===== config.mk =====
export PLATFORM = ihp-sg13g2
export DESIGN_NAME = rvv_backend_decode_ctrl
export DESIGN_NICKNAME = d
export VERILOG_FILES = /design/src/rtl/rvv_backend_decode_ctrl_pkg.sv /design/src/rtl/rvv_backend_decode_emit_calc.sv /design/src/rtl/rvv_backend_decode_ctrl.sv
export SDC_FILE = /design/constraint.sdc
export NUM_CORES = 1
export LEC_CHECK = 0
export ABC_AREA = 1
export BUFFER_PORTS_ARGS = -buffer_cell sg13g2_buf_2
export CAP_MARGIN = 10
export CORE_AREA = 22 22 85 88
export DETAILED_ROUTE_END_ITERATION = 6
export DIE_AREA = 0 0 107 110
export GPL_ROUTABILITY_DRIVEN = 0
export PLACE_DENSITY = 0.71
export SYNTH_ARGS = -nofsm -noshare
export SYNTH_HDL_FRONTEND = slang
export SYNTH_SLANG_ARGS = --single-unit

===== constraint.sdc =====
create_clock -name clk -period 3.5 [get_ports clk]
set_input_delay 0.35 -clock clk [delete_from_list [all_inputs] [get_ports clk]]
set_output_delay 0.35 -clock clk [all_outputs]
set_load 0.02 [all_outputs]

===== src/rtl/rvv_backend_decode_ctrl_pkg.sv =====
// rvv_backend_decode_ctrl_pkg: shared sizing and control bundle for the decode stage
`ifndef NUM_DE_UOP
`define NUM_DE_UOP 4
`endif
`ifndef UOP_INDEX_WIDTH
`define UOP_INDEX_WIDTH 3
`endif
package rvv_backend_decode_ctrl_pkg;
  localparam int NUM_DE_UOP      = `NUM_DE_UOP;
  localparam int UOP_INDEX_WIDTH = `UOP_INDEX_WIDTH;
  localparam int UQ_FREE_WIDTH   = 4;
  typedef struct packed {
    logic [UOP_INDEX_WIDTH-1:0] index;
    logic [NUM_DE_UOP-1:0]      push;
    logic                       pop;
  } DECODE_CTRL_t;
endpackage


===== src/rtl/rvv_backend_decode_emit_calc.sv =====
// rvv_backend_decode_emit_calc: emit = min(remain, NUM_DE_UOP, uq_free_cnt) and its thermometer mask
import rvv_backend_decode_ctrl_pkg::*;
module rvv_backend_decode_emit_calc #(
  parameter int NUM_DE_UOP      = rvv_backend_decode_ctrl_pkg::NUM_DE_UOP,
  parameter int UOP_INDEX_WIDTH = rvv_backend_decode_ctrl_pkg::UOP_INDEX_WIDTH,
  parameter int UQ_FREE_WIDTH   = rvv_backend_decode_ctrl_pkg::UQ_FREE_WIDTH
) (
  input  logic [UOP_INDEX_WIDTH:0]   remain,
  input  logic [UQ_FREE_WIDTH-1:0]   uq_free_cnt,
  output logic [UOP_INDEX_WIDTH:0]   emit,
  output logic [NUM_DE_UOP-1:0]      mask
);
  localparam int WA = UQ_FREE_WIDTH > UOP_INDEX_WIDTH + 1 ? UQ_FREE_WIDTH : UOP_INDEX_WIDTH + 1;
  localparam int WN = $clog2(NUM_DE_UOP + 1);
  localparam int W  = WA > WN ? WA : WN;
  logic [W-1:0] r, f, n, m1, m2;
  assign r  = W'(remain);
  assign f  = W'(uq_free_cnt);
  assign n  = W'(NUM_DE_UOP);
  assign m1 = r < n ? r : n;
  assign m2 = m1 < f ? m1 : f;
  // m2 never exceeds remain, so the narrowing is lossless
  assign emit = m2[UOP_INDEX_WIDTH:0];
  for (genvar i = 0; i < NUM_DE_UOP; i++) begin : g_mask
    assign mask[i] = m2 > W'(i);
  end
endmodule


===== src/rtl/rvv_backend_decode_ctrl.sv =====
// rvv_backend_decode_ctrl: splits CQ head instructions into per-cycle uop pushes toward the UQ
import rvv_backend_decode_ctrl_pkg::*;
module rvv_backend_decode_ctrl #(
  parameter int NUM_DE_UOP      = rvv_backend_decode_ctrl_pkg::NUM_DE_UOP,
  parameter int UOP_INDEX_WIDTH = rvv_backend_decode_ctrl_pkg::UOP_INDEX_WIDTH,
  parameter int UQ_FREE_WIDTH   = rvv_backend_decode_ctrl_pkg::UQ_FREE_WIDTH
) (
  input  logic                       clk,
  input  logic                       rst_n,
  input  logic                       inst_valid_cq2de,
  input  logic                       inst_illegal,
  input  logic [UOP_INDEX_WIDTH:0]   inst_uop_num,
  input  logic [UQ_FREE_WIDTH-1:0]   uq_free_cnt,
  input  logic                       flush,
  output logic [UOP_INDEX_WIDTH-1:0] uop_index_remain,
  output logic [NUM_DE_UOP-1:0]      uop_push_de2uq,
  output logic                       pop_de2cq,
  output logic                       decode_err,
  output logic [7:0]                 illegal_cnt
);
  logic [UOP_INDEX_WIDTH-1:0] index_q, index_d;
  logic [UOP_INDEX_WIDTH:0]   remain, emit;
  logic [NUM_DE_UOP-1:0]      mask;
  logic                       legal, drop, done;
  assign remain = inst_uop_num - {1'b0, index_q};
  rvv_backend_decode_emit_calc #(
    .NUM_DE_UOP(NUM_DE_UOP), .UOP_INDEX_WIDTH(UOP_INDEX_WIDTH), .UQ_FREE_WIDTH(UQ_FREE_WIDTH)
  ) u_emit (.remain(remain), .uq_free_cnt(uq_free_cnt), .emit(emit), .mask(mask));
  always_comb begin
    legal            = inst_valid_cq2de && !inst_illegal && inst_uop_num != '0 && !flush;
    drop             = inst_valid_cq2de && (inst_illegal || inst_uop_num == '0) && !flush;
    done             = emit == remain;
    uop_push_de2uq   = (rst_n && legal) ? mask : '0;
    pop_de2cq        = rst_n && (drop || (legal && done));
    index_d          = (flush || drop || (legal && done)) ? '0 :
                       legal ? index_q + emit[UOP_INDEX_WIDTH-1:0] : index_q;
    uop_index_remain = index_q;
  end
  always_ff @(posedge clk) begin
    if (!rst_n) begin
      index_q     <= '0;
      decode_err  <= 1'b0;
      illegal_cnt <= '0;
    end else begin
      index_q <= index_d;
      if (drop) begin
        decode_err  <= 1'b1;
        illegal_cnt <= illegal_cnt == 8'hff ? illegal_cnt : illegal_cnt + 8'd1;
      end
    end
  end
`ifdef ASSERT_ON
`ifndef RVV_FORBID
`define RVV_FORBID(clk, rst_n, cond, msg) assert property (@(posedge clk) disable iff (!rst_n) !(cond)) else $error(msg);
`endif
  `RVV_FORBID(clk, rst_n, index_q != '0 && !inst_valid_cq2de, "cq head dropped mid-split")
  `RVV_FORBID(clk, rst_n, index_q != '0 && inst_uop_num != $past(inst_uop_num), "cq head changed mid-split")
`endif
endmodule


==> summary by stage, run 1 <==
Global route
The total global-route track usage is 4.52%. The via count of the first global-routing pass came to 963. The total congestion overflow is 0. Entering global routing, the biggest net connects 8 pins.

The number of antenna violations at the first check in global routing is 0. The global-route wire length before repair is 5860 um.

Die
The floorplan has 17 rows. The well-tap cell count is 0. The die area is 11800 sq um.

The core region is 4040 sq um. The horizontal die dimension is 107 um. For this configuration, the core starts out at a cell density of 44.7%.

The number of primary I/O pins is 30. The height of the chip is 110 um.

Drt
The post-detailed-route count of antenna-violating nets is 0. The total detailed-routing wirelength is 3610 um. The average wire per cell in the routed design is 18.5 um. In this run, the number of DRC markers left after iteration 0 of detailed routing was 44. The total DRC errors in the routed layout is 0.

The routed layout has 997 vias. The detailed-routing iteration count for the pre-antenna-repair pass is 4. The mean number of vias per cell is 5.11.

Setup path
The maximum fanout encountered on the critical timing path is 6. In this design, the stage delay of the slowest critical-path cell is 280 ps. Setup slack on the worst reg-to-reg path comes out at 1760 ps. STA classifies the critical path startpoint as a register.

Walking the worst path, the cells encountered are nand2_2, a21oi_2, xnor2_1, nand3_1, nand2b_1, nor2b_2, nand2_2, nand3_1, nand2_2, a21oi_1, inv_1, a21oi_1, buf_2. The critical-path cell with the highest stage delay is sg13g2_dfrbpq_1. The critical path start-end classification is register to output port. The kind of cell with the highest combined delay on the critical path is simple AND/OR/NAND/NOR gates. STA classifies the critical path endpoint as an output port. The required time at the endpoint of the critical path is 3150 ps. The number of buffers and inverters on the critical path is 2.

Data arrives at the worst endpoint at 1820 ps. The cell repeated most along the worst path is sg13g2_nand2_2.

STA
The top achievable clock speed is 0.460 GHz. Final hold analysis gives a worst-case slack of 306 ps. The setup TNS is 0 ps. Setup repair after global routing left no endpoint under its margin. At the pin with the least slew margin, the transition time is 170 ps. On the final layout, the worst clock skew is 0.391 ps. The worst pin sits at a relative slew slack of 93.2%.

The final count of pins violating max slew is 0. The number of max-fanout violations in the final report was 0. The number of hold violations in the final report is 0. The share of the clock period used by the worst path after layout is 62.1%. The setup-violating endpoint count in the final report is 0. The final critical path time including I/O delays and setup is 2170 ps.

Final layout
0 antenna diodes ended up in the layout. Measured on the finished design, the core utilization comes to 53.8%. The layout net count is 210. The post-route netlist has 29.7% of its cells at a drive strength greater than 1. The count of cells in the finished layout, fillers not included, comes to 195. The number of fillers in the final layout is 252. The area growth from synthesis to layout is 20.5%.

Logic synthesis
For this run, the number of Yosys warnings is 1. The synthesized area per cell is 11.9 sq um. Summed over all instances, the cell type with the most area after synthesis is sg13g2_dfrbpq_1. Sorting the synthesized cells by how often they occur yields sg13g2_inv_1, sg13g2_nand2_1, sg13g2_nand3_1, sg13g2_nor2_1, sg13g2_nand2_2. The most frequently used cell type in the post-synthesis netlist is sg13g2_inv_1. The cell area after technology mapping is 1810 sq um. Synthesis produced a netlist whose cell count is 152.

The most used flip-flop cell after synthesis is sg13g2_dfrbpq_1. Sequential elements use 32.6% of the synthesized area. The share of Yosys cell area claimed by the top area cell type is 32.6%. By area the synthesized netlist is led by sg13g2_dfrbpq_1, sg13g2_nand3_1, sg13g2_nand2_2. The count of different cell masters after synthesis is 22. The flip-flop and latch count after synthesis is 12.

Place
Detailed placement finished with a half-perimeter wire length of 3150 um. After detailed placement, the design holds a cell count of 192. The total of buffers placed on input and output ports is 29.

Clock network
The H-tree level count is 1. The tree is rooted in a sg13g2_buf_2. The number of clock sinks is 12. For the worst-skew pair, the clock arrives at the later sink with an insertion delay of 160 ps. Gates resized during post-CTS repair numbered 0. TritonCTS built the clock tree. In this run the post-CTS setup repair buffer count came out at 0. The clock-pin transition on the worst setup and hold timing paths is 60 ps. The number of hold-repair buffers added at the cts stage is 0.

The number of CTS-inserted buffers is 3. The number of buffers on the longest clock path is 2.

Pwr
Summed over all nets, the switching power comes to 56.1 uW. The share of power burned in the clock network is 15.6%. In this run switching power makes up 20.3% of total power.

In this run, the combinational gates consume 16.7% of the power. Across the VDD grid, the largest voltage drop is 1.36 mV. Per report_power, the sequential group accounts for 67.7% of the total. In this run the power density over the cells is 127 nW/um^2. Internal power comes to 220 uW. The post-layout total power is 276 uW. The static leakage is 124 nW.

Status
The flow ran to the end, and the final reports show no timing, DRC or antenna violations.

Worst hold path
The min-delay analysis places its worst path in the category register to register.

Job
The number of max-cap violations is 0.
[final timing paths]
| kind | from | to | cells past startpoint |
|---|---|---|---|
| worst max-delay path | uop_index_remain[1] | uop_push_de2uq[2] | 13 |
| worst min-delay path | decode_err | decode_err | 2 |
| worst max register to register | uop_index_remain[1] | uop_index_remain[1] | 13 |
| worst min register to register | decode_err | decode_err | 2 |
[cells in the final DEF (no fill, tap or decap), types with 2 or more instances in the layout]
| cell | count |
|---|---|
| sg13g2_a21oi_2 | 4 |
| sg13g2_o21ai_1 | 3 |
| sg13g2_xnor2_1 | 4 |
| sg13g2_inv_1 | 25 |
| sg13g2_nand2_1 | 19 |
| sg13g2_buf_2 | 32 |
| sg13g2_nand4_1 | 2 |
| sg13g2_dfrbpq_1 | 12 |
| sg13g2_nor3_1 | 6 |
| sg13g2_nor2_1 | 16 |
| sg13g2_nor2b_2 | 2 |
| sg13g2_nand2b_1 | 3 |
| sg13g2_a21oi_1 | 11 |
| sg13g2_nor2_2 | 3 |
| sg13g2_nand2_2 | 13 |
| sg13g2_inv_4 | 3 |
| sg13g2_nor2b_1 | 5 |
| sg13g2_nand3_1 | 16 |
| sg13g2_tiehi | 12 |
[logic make-up after synthesis]
kind of cell              synth area share (%)
AOI/OAI and AO/OA                         10.3
xor gates and xnor gates                  4.02
buffers and inverters                     9.75
and+or+nand+nor                           43.0
DFF                                       32.6
other                                    0.402
[metal layers]
metal   track usage (%)  vias to the layer above  routed length [um]
Metal1                -                      561                   -
Metal2             12.8                      413                2180
Metal3             6.02                       23                1350
Metal4                0                        0                  78
Metal5                0                        -                   0
[cell type report]
type	instances	area (sq um)	area share, %
Inverter	28	169	7.76
Tie cell	12	87.1	4.00
Clock buffer	3	27.2	1.25
Timing Repair Buffer	30	270	12.4
Sequential cell	12	588	27.0
Multi-Input combinational cell	110	1030	47.5
[registers in the layout, indices dropped and copies added (netlist names)]
register and flops:
decode_err 1, uop_index_remain 3, illegal_cnt 8
[through the flow]
step                setup WS [ps]  cell area (sq um)
global placement             1410               2150
detailed placement           1340               2150
floorplan                    1500               1890
CTS                          1310               2180
global route                 1140               2180
finish                       1330               2180
[tightest hold or removal path, cell delays in order (launching register included)]
cell and delay (ps):
sg13g2_dfrbpq_1 190, sg13g2_inv_1 30, sg13g2_a21oi_1 50
[power by group through the flow]
stage / Combinational [mW] / Sequential (mW) / Clock (mW)
finish: 0.0461 / 0.187 / 0.0431
global route: 0.0513 / 0.186 / 0.0530
CTS: 0.0461 / 0.187 / 0.0459
detailed placement: 0.0458 / 0.191 / 0
global placement: 0.0446 / 0.191 / 0
floorplan: 0.0305 / 0.192 / 0
No activity file was read; power rests on OpenSTA's default activity.
==> run 2, diff against run 1 <==
Settings changed: ABC_AREA 1 to 0, CORE_AREA 22 22 85 88 to 22 22 86 89, DIE_AREA 0 0 107 110 to 0 0 108 111, PLACE_DENSITY 0.71 to 0.78.
Clock period 3.5 ns to 2.2 ns, I/O delays scaled along.
==> summary by stage, run 2 <==
Drt
The starting DRC count in detailed routing came to 68 (+55%). The total detailed-routing wirelength was 4730 um (+31%). The number of vias after detailed routing is 1296 (+30%).

The detailed-routing iteration count for the pre-antenna-repair pass came to 4 (unchanged). The mean number of vias per cell came to 6.23 (+22%). The Metal2 wire length is 2350 um (+7.8%). The average wire per cell in the routed design is 22.7 um (+23%). The total DRC errors in the routed layout is 0 (unchanged). The detailed-routed wire length on Metal4 is 232 um (+200%). The post-detailed-route count of antenna-violating nets is 0 (unchanged). The sum of Metal3 wire segment lengths after detailed routing is 2150 um (+59%).

Global route
Metal2 is the most crowded layer. The via count of the first global-routing pass is 1293 (+34%). The global routing usage on Metal3 is 8.95% (+2.9 points).

The total congestion overflow came to 0 (unchanged). The maximum number of pins on one net before global-route repair came to 9 (+1). The Metal4 global-route usage is 0% (unchanged).

The global-route wire length before repair is 7730 um (+32%). The total global-route track usage was 5.60% (+1.1 points). The number of antenna violations at the first check in global routing is 0 (unchanged). The Metal2 track demand over resource is 14.2% (+1.4 points).

Die
The placement row count was 17 (unchanged). The total core area is 4100 sq um (+1.5%). The die area is 12000 sq um (+1.9%). The well-tap cell count came to 0 (unchanged). The number of primary I/O pins is 30 (unchanged).

The initial cell density of the core was 52.7% (+8.0 points). The horizontal die dimension was 108 um (+0.93%). The height of the chip is 111 um (+0.91%).

STA
The transition time of the tightest slew-check pin is 318 ps (+149 ps). The clock period could shrink to 1930 ps. The top achievable clock speed is 0.518 GHz.

The setup-violating endpoint count in the final report was 0 (unchanged). The clock tree skew after final layout came to 2.10 ps (+1.71 ps). Setup repair after global routing left no endpoint under its margin.

The setup TNS was 0 ps (unchanged). The worst slew margin relative to its limit was 87.3% (-5.9 points). The worst hold margin is 226 ps (-79.2 ps). The number of max-fanout violations in the final report came to 0 (unchanged). Of the available clock period, the critical path in the final layout requires 87.7%.

The final count of pins violating max slew is 0 (unchanged). The number of hold violations in the final report was 0 (unchanged).

Worst hold path
The count of cells along the worst hold path is 2 (unchanged). The worst min-delay path endpoint is illegal_cnt[4]. The origin of the worst min-delay path is rst_n. The class of the tightest hold or removal check is primary input to register.

Job
The number of max-cap violations is 0 (unchanged).

Pwr
The share of total power in combinational logic is 16.9% (+0.2 points). The maximum ir drop on the vdd rail came to 1.24 mV (-8.7%). The cell internal power dissipation is 354 uW (+61%). The power density over the cells is 179 nW/um^2 (+41%). The static leakage came to 108 nW (-13%). The net switching fraction of the power is 20.2% (-0.081 points). The sequential share of power is 67.3% (-0.4 points). The net switching power was 89.6 uW (+60%).

The share of power burned in the clock network is 15.8% (+0.2 points).

Clock network
The post-cts gate resize count is 0 (unchanged). The H-tree level count was 1 (unchanged). The clock-pin transition on the worst setup and hold timing paths came to 70 ps (about the same). The buffer type at the clock tree root is sg13g2_buf_2. The number of hold-repair buffers added at the cts stage is 0 (unchanged).

The clock latency of the later-clocked register in the worst-skew pair came to 170 ps (about the same). The count of buffers added by post-CTS timing repair for setup is 0 (unchanged). The number of buffers on the longest clock path was 2 (unchanged). The number of CTS-inserted buffers was 3 (unchanged).

TritonCTS built the clock tree. The number of clock sinks is 12 (unchanged).

Setup path
The maximum fanout encountered on the critical timing path was 7 (+1). The slack of the worst reg-to-reg path is 560 ps (-1200 ps). The startpoint of the worst register-to-register path is uop_index_remain[0]. The number of cells on the worst reg-to-reg path was 7 (-6).

STA classifies the critical path endpoint as an output port. The critical path is of the register to output port type. The worst setup path is launched from a register. In this run the critical register-to-register path is captured at uop_index_remain[0]. The required time at the endpoint of the critical path was 1980 ps (-1170 ps). The first element of the critical path is uop_index_remain[0].

The endpoint arrival time on the critical path is 1710 ps (-110 ps).

Logic synthesis
The synthesized area per cell is 13.0 sq um (+9.6%). The count of different cell masters after synthesis is 31 (+41%). The most frequently used cell type in the post-synthesis netlist is sg13g2_nand2_1. The sequential fraction of the synthesis area was 27.2% (-5.4 points). The cell type with the highest aggregate area in the netlist is sg13g2_dfrbpq_1. The post-synthesis instance total is 166 (+9.2%). The share of Yosys cell area claimed by the top area cell type is 27.2% (-5.4 points). The commonest cells after synthesis are sg13g2_nand2_1, sg13g2_dfrbpq_1, sg13g2_o21ai_1. The number of warnings issued by yosys is 1 (unchanged).

The cell area after technology mapping came to 2160 sq um (+20%). After synthesis, the cell types taking the most area are sg13g2_dfrbpq_1, sg13g2_nand2_1, sg13g2_o21ai_1. The flip-flop and latch count after synthesis came to 12 (unchanged). The top flip-flop cell by instance count after synthesis is sg13g2_dfrbpq_1.

Place
The post-detailed-placement half-perimeter wirelength is 3870 um (+23%). The total of buffers placed on input and output ports is 29 (unchanged).

Final layout
Leaving out fill and tap cells, the most frequent cell in the layout is sg13g2_buf_2. Leaving out fill and tap cells, the most frequent cells in the layout are sg13g2_buf_2, sg13g2_nand2_1, sg13g2_o21ai_1, sg13g2_dfrbpq_1, sg13g2_tiehi. The post-route core utilization came to 60.4% (+6.6 points).

The register containing the most flip-flops in the final layout is illegal_cnt. Relative to the synthesized area, the layout overhead comes to 14.7%. The layout net count came to 223 (+6.2%). The number of flip-flops in the largest register was 8 (unchanged). The antenna diode instance count was 0 (unchanged).

The fraction of final layout cells sized beyond drive strength 1 is 18.3% (-11 points).

Status
The flow ran to the end, and the final reports show no timing, DRC or antenna violations.
[run 2: cell count changes in the layout (fill, tap and decap cells not counted), moves of 5 or more]
cell / previous run / this run
sg13g2_inv_1: 25 / 11
sg13g2_nand2_2: 13 / 1
sg13g2_and2_1: 0 / 11
sg13g2_nand3_1: 16 / 7
sg13g2_o21ai_1: 3 / 12
sg13g2_a221oi_1: 0 / 7
sg13g2_and3_1: 0 / 5
sg13g2_nand2b_1: 3 / 8
sg13g2_nor2_1: 16 / 11
[run 2: power by group through the flow]
stage	clock (mW)	sequential, mW	combinational, mW
detailed placement	0	0.304	0.0733
floorplan	0	0.305	0.0522
CTS	0.0721	0.298	0.0738
global route	0.0788	0.298	0.0827
finish	0.0700	0.298	0.0751
global placement	0	0.304	0.0714
[run 2: area by class of cell]
cell class              count  area (sq um)
multi-input cells         136          1420
fillers                   250          1620
flip-flops and latches     12           588
tie cells                  12          87.1
inverters                  11          59.9
clock buffers               3          27.2
repair buffers             34           299
[run 2: through the flow]
step                total power, mW  instances  instance area [sq um]  setup WS, ps
floorplan                     0.357        177                   2240           675
global placement              0.375        205                   2450           519
detailed placement            0.377        205                   2450           464
CTS                           0.444        208                   2480           254
global route                  0.459        208                   2480           101
finish                        0.443        208                   2480           270
[run 2: per-layer routing]
metal,vias to the layer above,share of wire [%]
Metal1,660,-
Metal2,587,50
Metal3,47,45
Metal4,2,4.9
Metal5,-,0.042
[run 2: logic make-up (layout without fill, tap and decap cells)]
group / count (synthesis) / after routing / share of synthesized area [%]
buffers and inverters: 17 / 48 / 6.89
multiplexers: 7 / 7 / 6.13
flip-flops: 12 / 12 / 27.2
AND/OR/NAND/NOR: 84 / 84 / 35.7
AO/OA/AOI/OAI: 36 / 36 / 17.7
XOR/XNOR: 9 / 9 / 6.05
other: 1 / 12 / 0.336
[run 2: worst max-delay path by stage]
stage	to	slack, ps	cells after the start
2_1_floorplan	pop_de2cq	680	7
4_1_cts	uop_push_de2uq[0]	250	7
3_5_place_dp	pop_de2cq	460	8
5_1_grt	uop_push_de2uq[0]	100	7
6_report	uop_push_de2uq[0]	270	7
3_3_place_gp	uop_push_de2uq[2]	520	7
[run 2: critical path, cell delays in order (launching register included)]
cell	delay, ps
sg13g2_dfrbpq_1	280
sg13g2_nor2b_1	180
sg13g2_a21oi_1	160
sg13g2_mux2_1	230
sg13g2_o21ai_1	110
sg13g2_a221oi_1	300
sg13g2_a21oi_1	150
sg13g2_buf_2	130
==> run 3, diff against run 2 <==
Clock period 2.2 ns to 2.06 ns, I/O delays scaled along.
==> summary by stage, run 3 (synthesis results as in run 2) <==
Job
The number of max-cap violations was 0 (unchanged).

Pwr
The power density over the cells came to 191 nW/um^2 (+6.6%). The maximum ir drop on the vdd rail was 1.21 mV (-2.6%). The static leakage is 111 nW (+2.1%).

Clock network
The number of hold-repair buffers added at the cts stage came to 0 (unchanged). The number of clock sinks is 12 (unchanged). The number of CTS-inserted buffers was 3 (unchanged).

The number of buffers on the longest clock path came to 2 (unchanged). The clock latency of the later-clocked register in the worst-skew pair is 180 ps (about the same). The clock-pin transition on the worst setup and hold timing paths is 70 ps (about the same). The clock tree from TritonCTS is built.

The H-tree level count is 1 (unchanged). The count of buffers added by post-CTS timing repair for setup was 0 (unchanged). Clock tree synthesis selected as its root buffer the cell sg13g2_buf_2. The post-cts gate resize count is 0 (unchanged).

Place
The post-detailed-placement half-perimeter wirelength came to 4030 um (+4.2%). The total of buffers placed on input and output ports is 29 (unchanged). The post-place instance area is 2460 sq um (+0.30%). The post-placement worst setup slack is 310 ps (-154 ps).

Drt
The detailed-routed wire length on Metal4 is 302 um (+30%). The sum of Metal3 wire segment lengths after detailed routing is 2180 um (+1.4%). The mean number of vias per cell is 6.31 (+1.3%). The total DRC errors in the routed layout is 0 (unchanged). The Metal2 wire length is 2350 um (+0.13%). The starting DRC count in detailed routing is 82 (+21%).

The detailed-routing iteration count for the pre-antenna-repair pass is 4 (unchanged). The number of vias after detailed routing is 1332 (+2.8%). The total detailed-routing wirelength is 4830 um (+2.1%).

The post-detailed-route count of antenna-violating nets came to 0 (unchanged). The average wire per cell in the routed design is 22.9 um (+0.68%).

Die
The number of primary I/O pins is 30 (unchanged). The initial cell density of the core is 52.7% (unchanged). The well-tap cell count is 0 (unchanged).

The placement row count is 17 (unchanged). The height of the chip is 111 um (unchanged). The total core area came to 4100 sq um (unchanged). The die area came to 12000 sq um (unchanged). The horizontal die dimension was 108 um (unchanged).

Setup path
The maximum fanout encountered on the critical timing path came to 7 (unchanged). STA classifies the critical path startpoint as a register. STA classifies the critical path endpoint as an output port. The endpoint arrival time on the critical path came to 1670 ps (-40 ps). The required time at the endpoint of the critical path is 1850 ps (-130 ps). The critical path in this run is classified as register to output port.

Global route
The total global-route track usage is 5.50% (-0.10 points). The number of antenna violations at the first check in global routing was 0 (unchanged). The global-route wire length before repair is 7520 um (-2.7%). The via count of the first global-routing pass is 1275 (-1.4%). The maximum number of pins on one net before global-route repair is 9 (unchanged).

The total congestion overflow came to 0 (unchanged).

Final layout
The most frequent standard cell in the layout excluding fill and tap cells is sg13g2_buf_2. The fraction of final layout cells sized beyond drive strength 1 is 18.0% (-0.26 points). The number of flip-flops in the largest register was 8 (unchanged). In the layout the commonest cells are sg13g2_buf_2, sg13g2_nand2_1, sg13g2_o21ai_1, sg13g2_dfrbpq_1, sg13g2_tiehi. The register with the most flip-flops in the final layout is illegal_cnt.

The layout net count was 226 (+1.3%). The area growth from synthesis to layout is 15.7%. The post-route cell area is 2500 sq um (+0.88%).

The antenna diode instance count came to 0 (unchanged).

STA
The number of hold violations in the final report is 0 (unchanged). The worst slew margin relative to its limit is 87.8% (+0.54 points). The final count of pins violating max slew is 0 (unchanged). The transition time of the tightest slew-check pin is 305 ps (-13.5 ps).

The final worst-path setup slack is 187 ps (-82.2 ps). Timing would allow up to 0.534 GHz. The clock tree skew after final layout is 9.46 ps (+7.35 ps).

Subtracting the final worst setup slack from the clock period gives 1870 ps. Setup repair after global routing left no endpoint under its margin. The number of max-fanout violations in the final report is 0 (unchanged). The share of the clock period used by the worst path after layout is 90.9%. The setup-violating endpoint count in the final report is 0 (unchanged). The setup TNS was 0 ps (unchanged).

Status
The flow ran to the end, and the final reports show no timing, DRC or antenna violations.

Worst hold path
The path class of the tightest hold or removal check is primary input to register.
## run 3: changes by cell type in the layout (fill, tap and decap cells not counted)
cell / delta
sg13g2_buf_1: +3
## run 3: worst paths after layout
check | start | endpoint | slack (ps) | cells after the start
setup / recovery | uop_index_remain[0] | pop_de2cq | 190 | 7
hold / removal | rst_n | illegal_cnt[4] | 220 | 2
setup reg to reg | uop_index_remain[0] | uop_index_remain[1] | 410 | 8
hold reg to reg | illegal_cnt[7] | illegal_cnt[6] | 340 | 2
## run 3: layout make-up
| type | count | area [sq um] |
|---|---|---|
| clock buffers | 3 | 27.2 |
| fillers | 229 | 1600 |
| inverters | 11 | 59.9 |
| multi-input cells | 136 | 1420 |
| flip-flops and latches | 12 | 588 |
| tie cells | 12 | 87.1 |
| repair buffers | 37 | 321 |
## run 3: report_power, final
part | internal, mW | total [mW] | switching (mW)
Clock | 0.0293 | 0.0786 | 0.0492
Combinational | 0.0325 | 0.0801 | 0.0476
Sequential | 0.316 | 0.318 | 0.00229
Total | 0.378 | 0.477 | 0.0991
## run 3: stage by stage
stage	power, mW	utilization (%)	instances	hold slack, ps
after floorplan	0.382	-	177	344
after global placement	0.401	59.9	206	300
after detailed placement	0.403	59.9	206	320
after CTS	0.476	60.6	209	212
after global routing	0.493	60.9	211	205
final	0.477	60.9	211	216
## run 3: worst max-delay path, stage by stage (launching register included)
cell and delay (ps):
sg13g2_dfrbpq_1 280, sg13g2_nand2b_2 120, sg13g2_o21ai_1 200, sg13g2_mux2_2 270
sg13g2_and4_1 110, sg13g2_a22oi_1 210, sg13g2_and3_1 190, sg13g2_buf_2 110
## run 3: routing by layer
metal | global-route usage (%) | vias up | share of wire, %
Metal5 | 0 | - | 0
Metal4 | 0.245 | 0 | 6.3
Metal3 | 8.46 | 58 | 45
Metal2 | 14.2 | 605 | 49
Metal1 | - | 669 | -
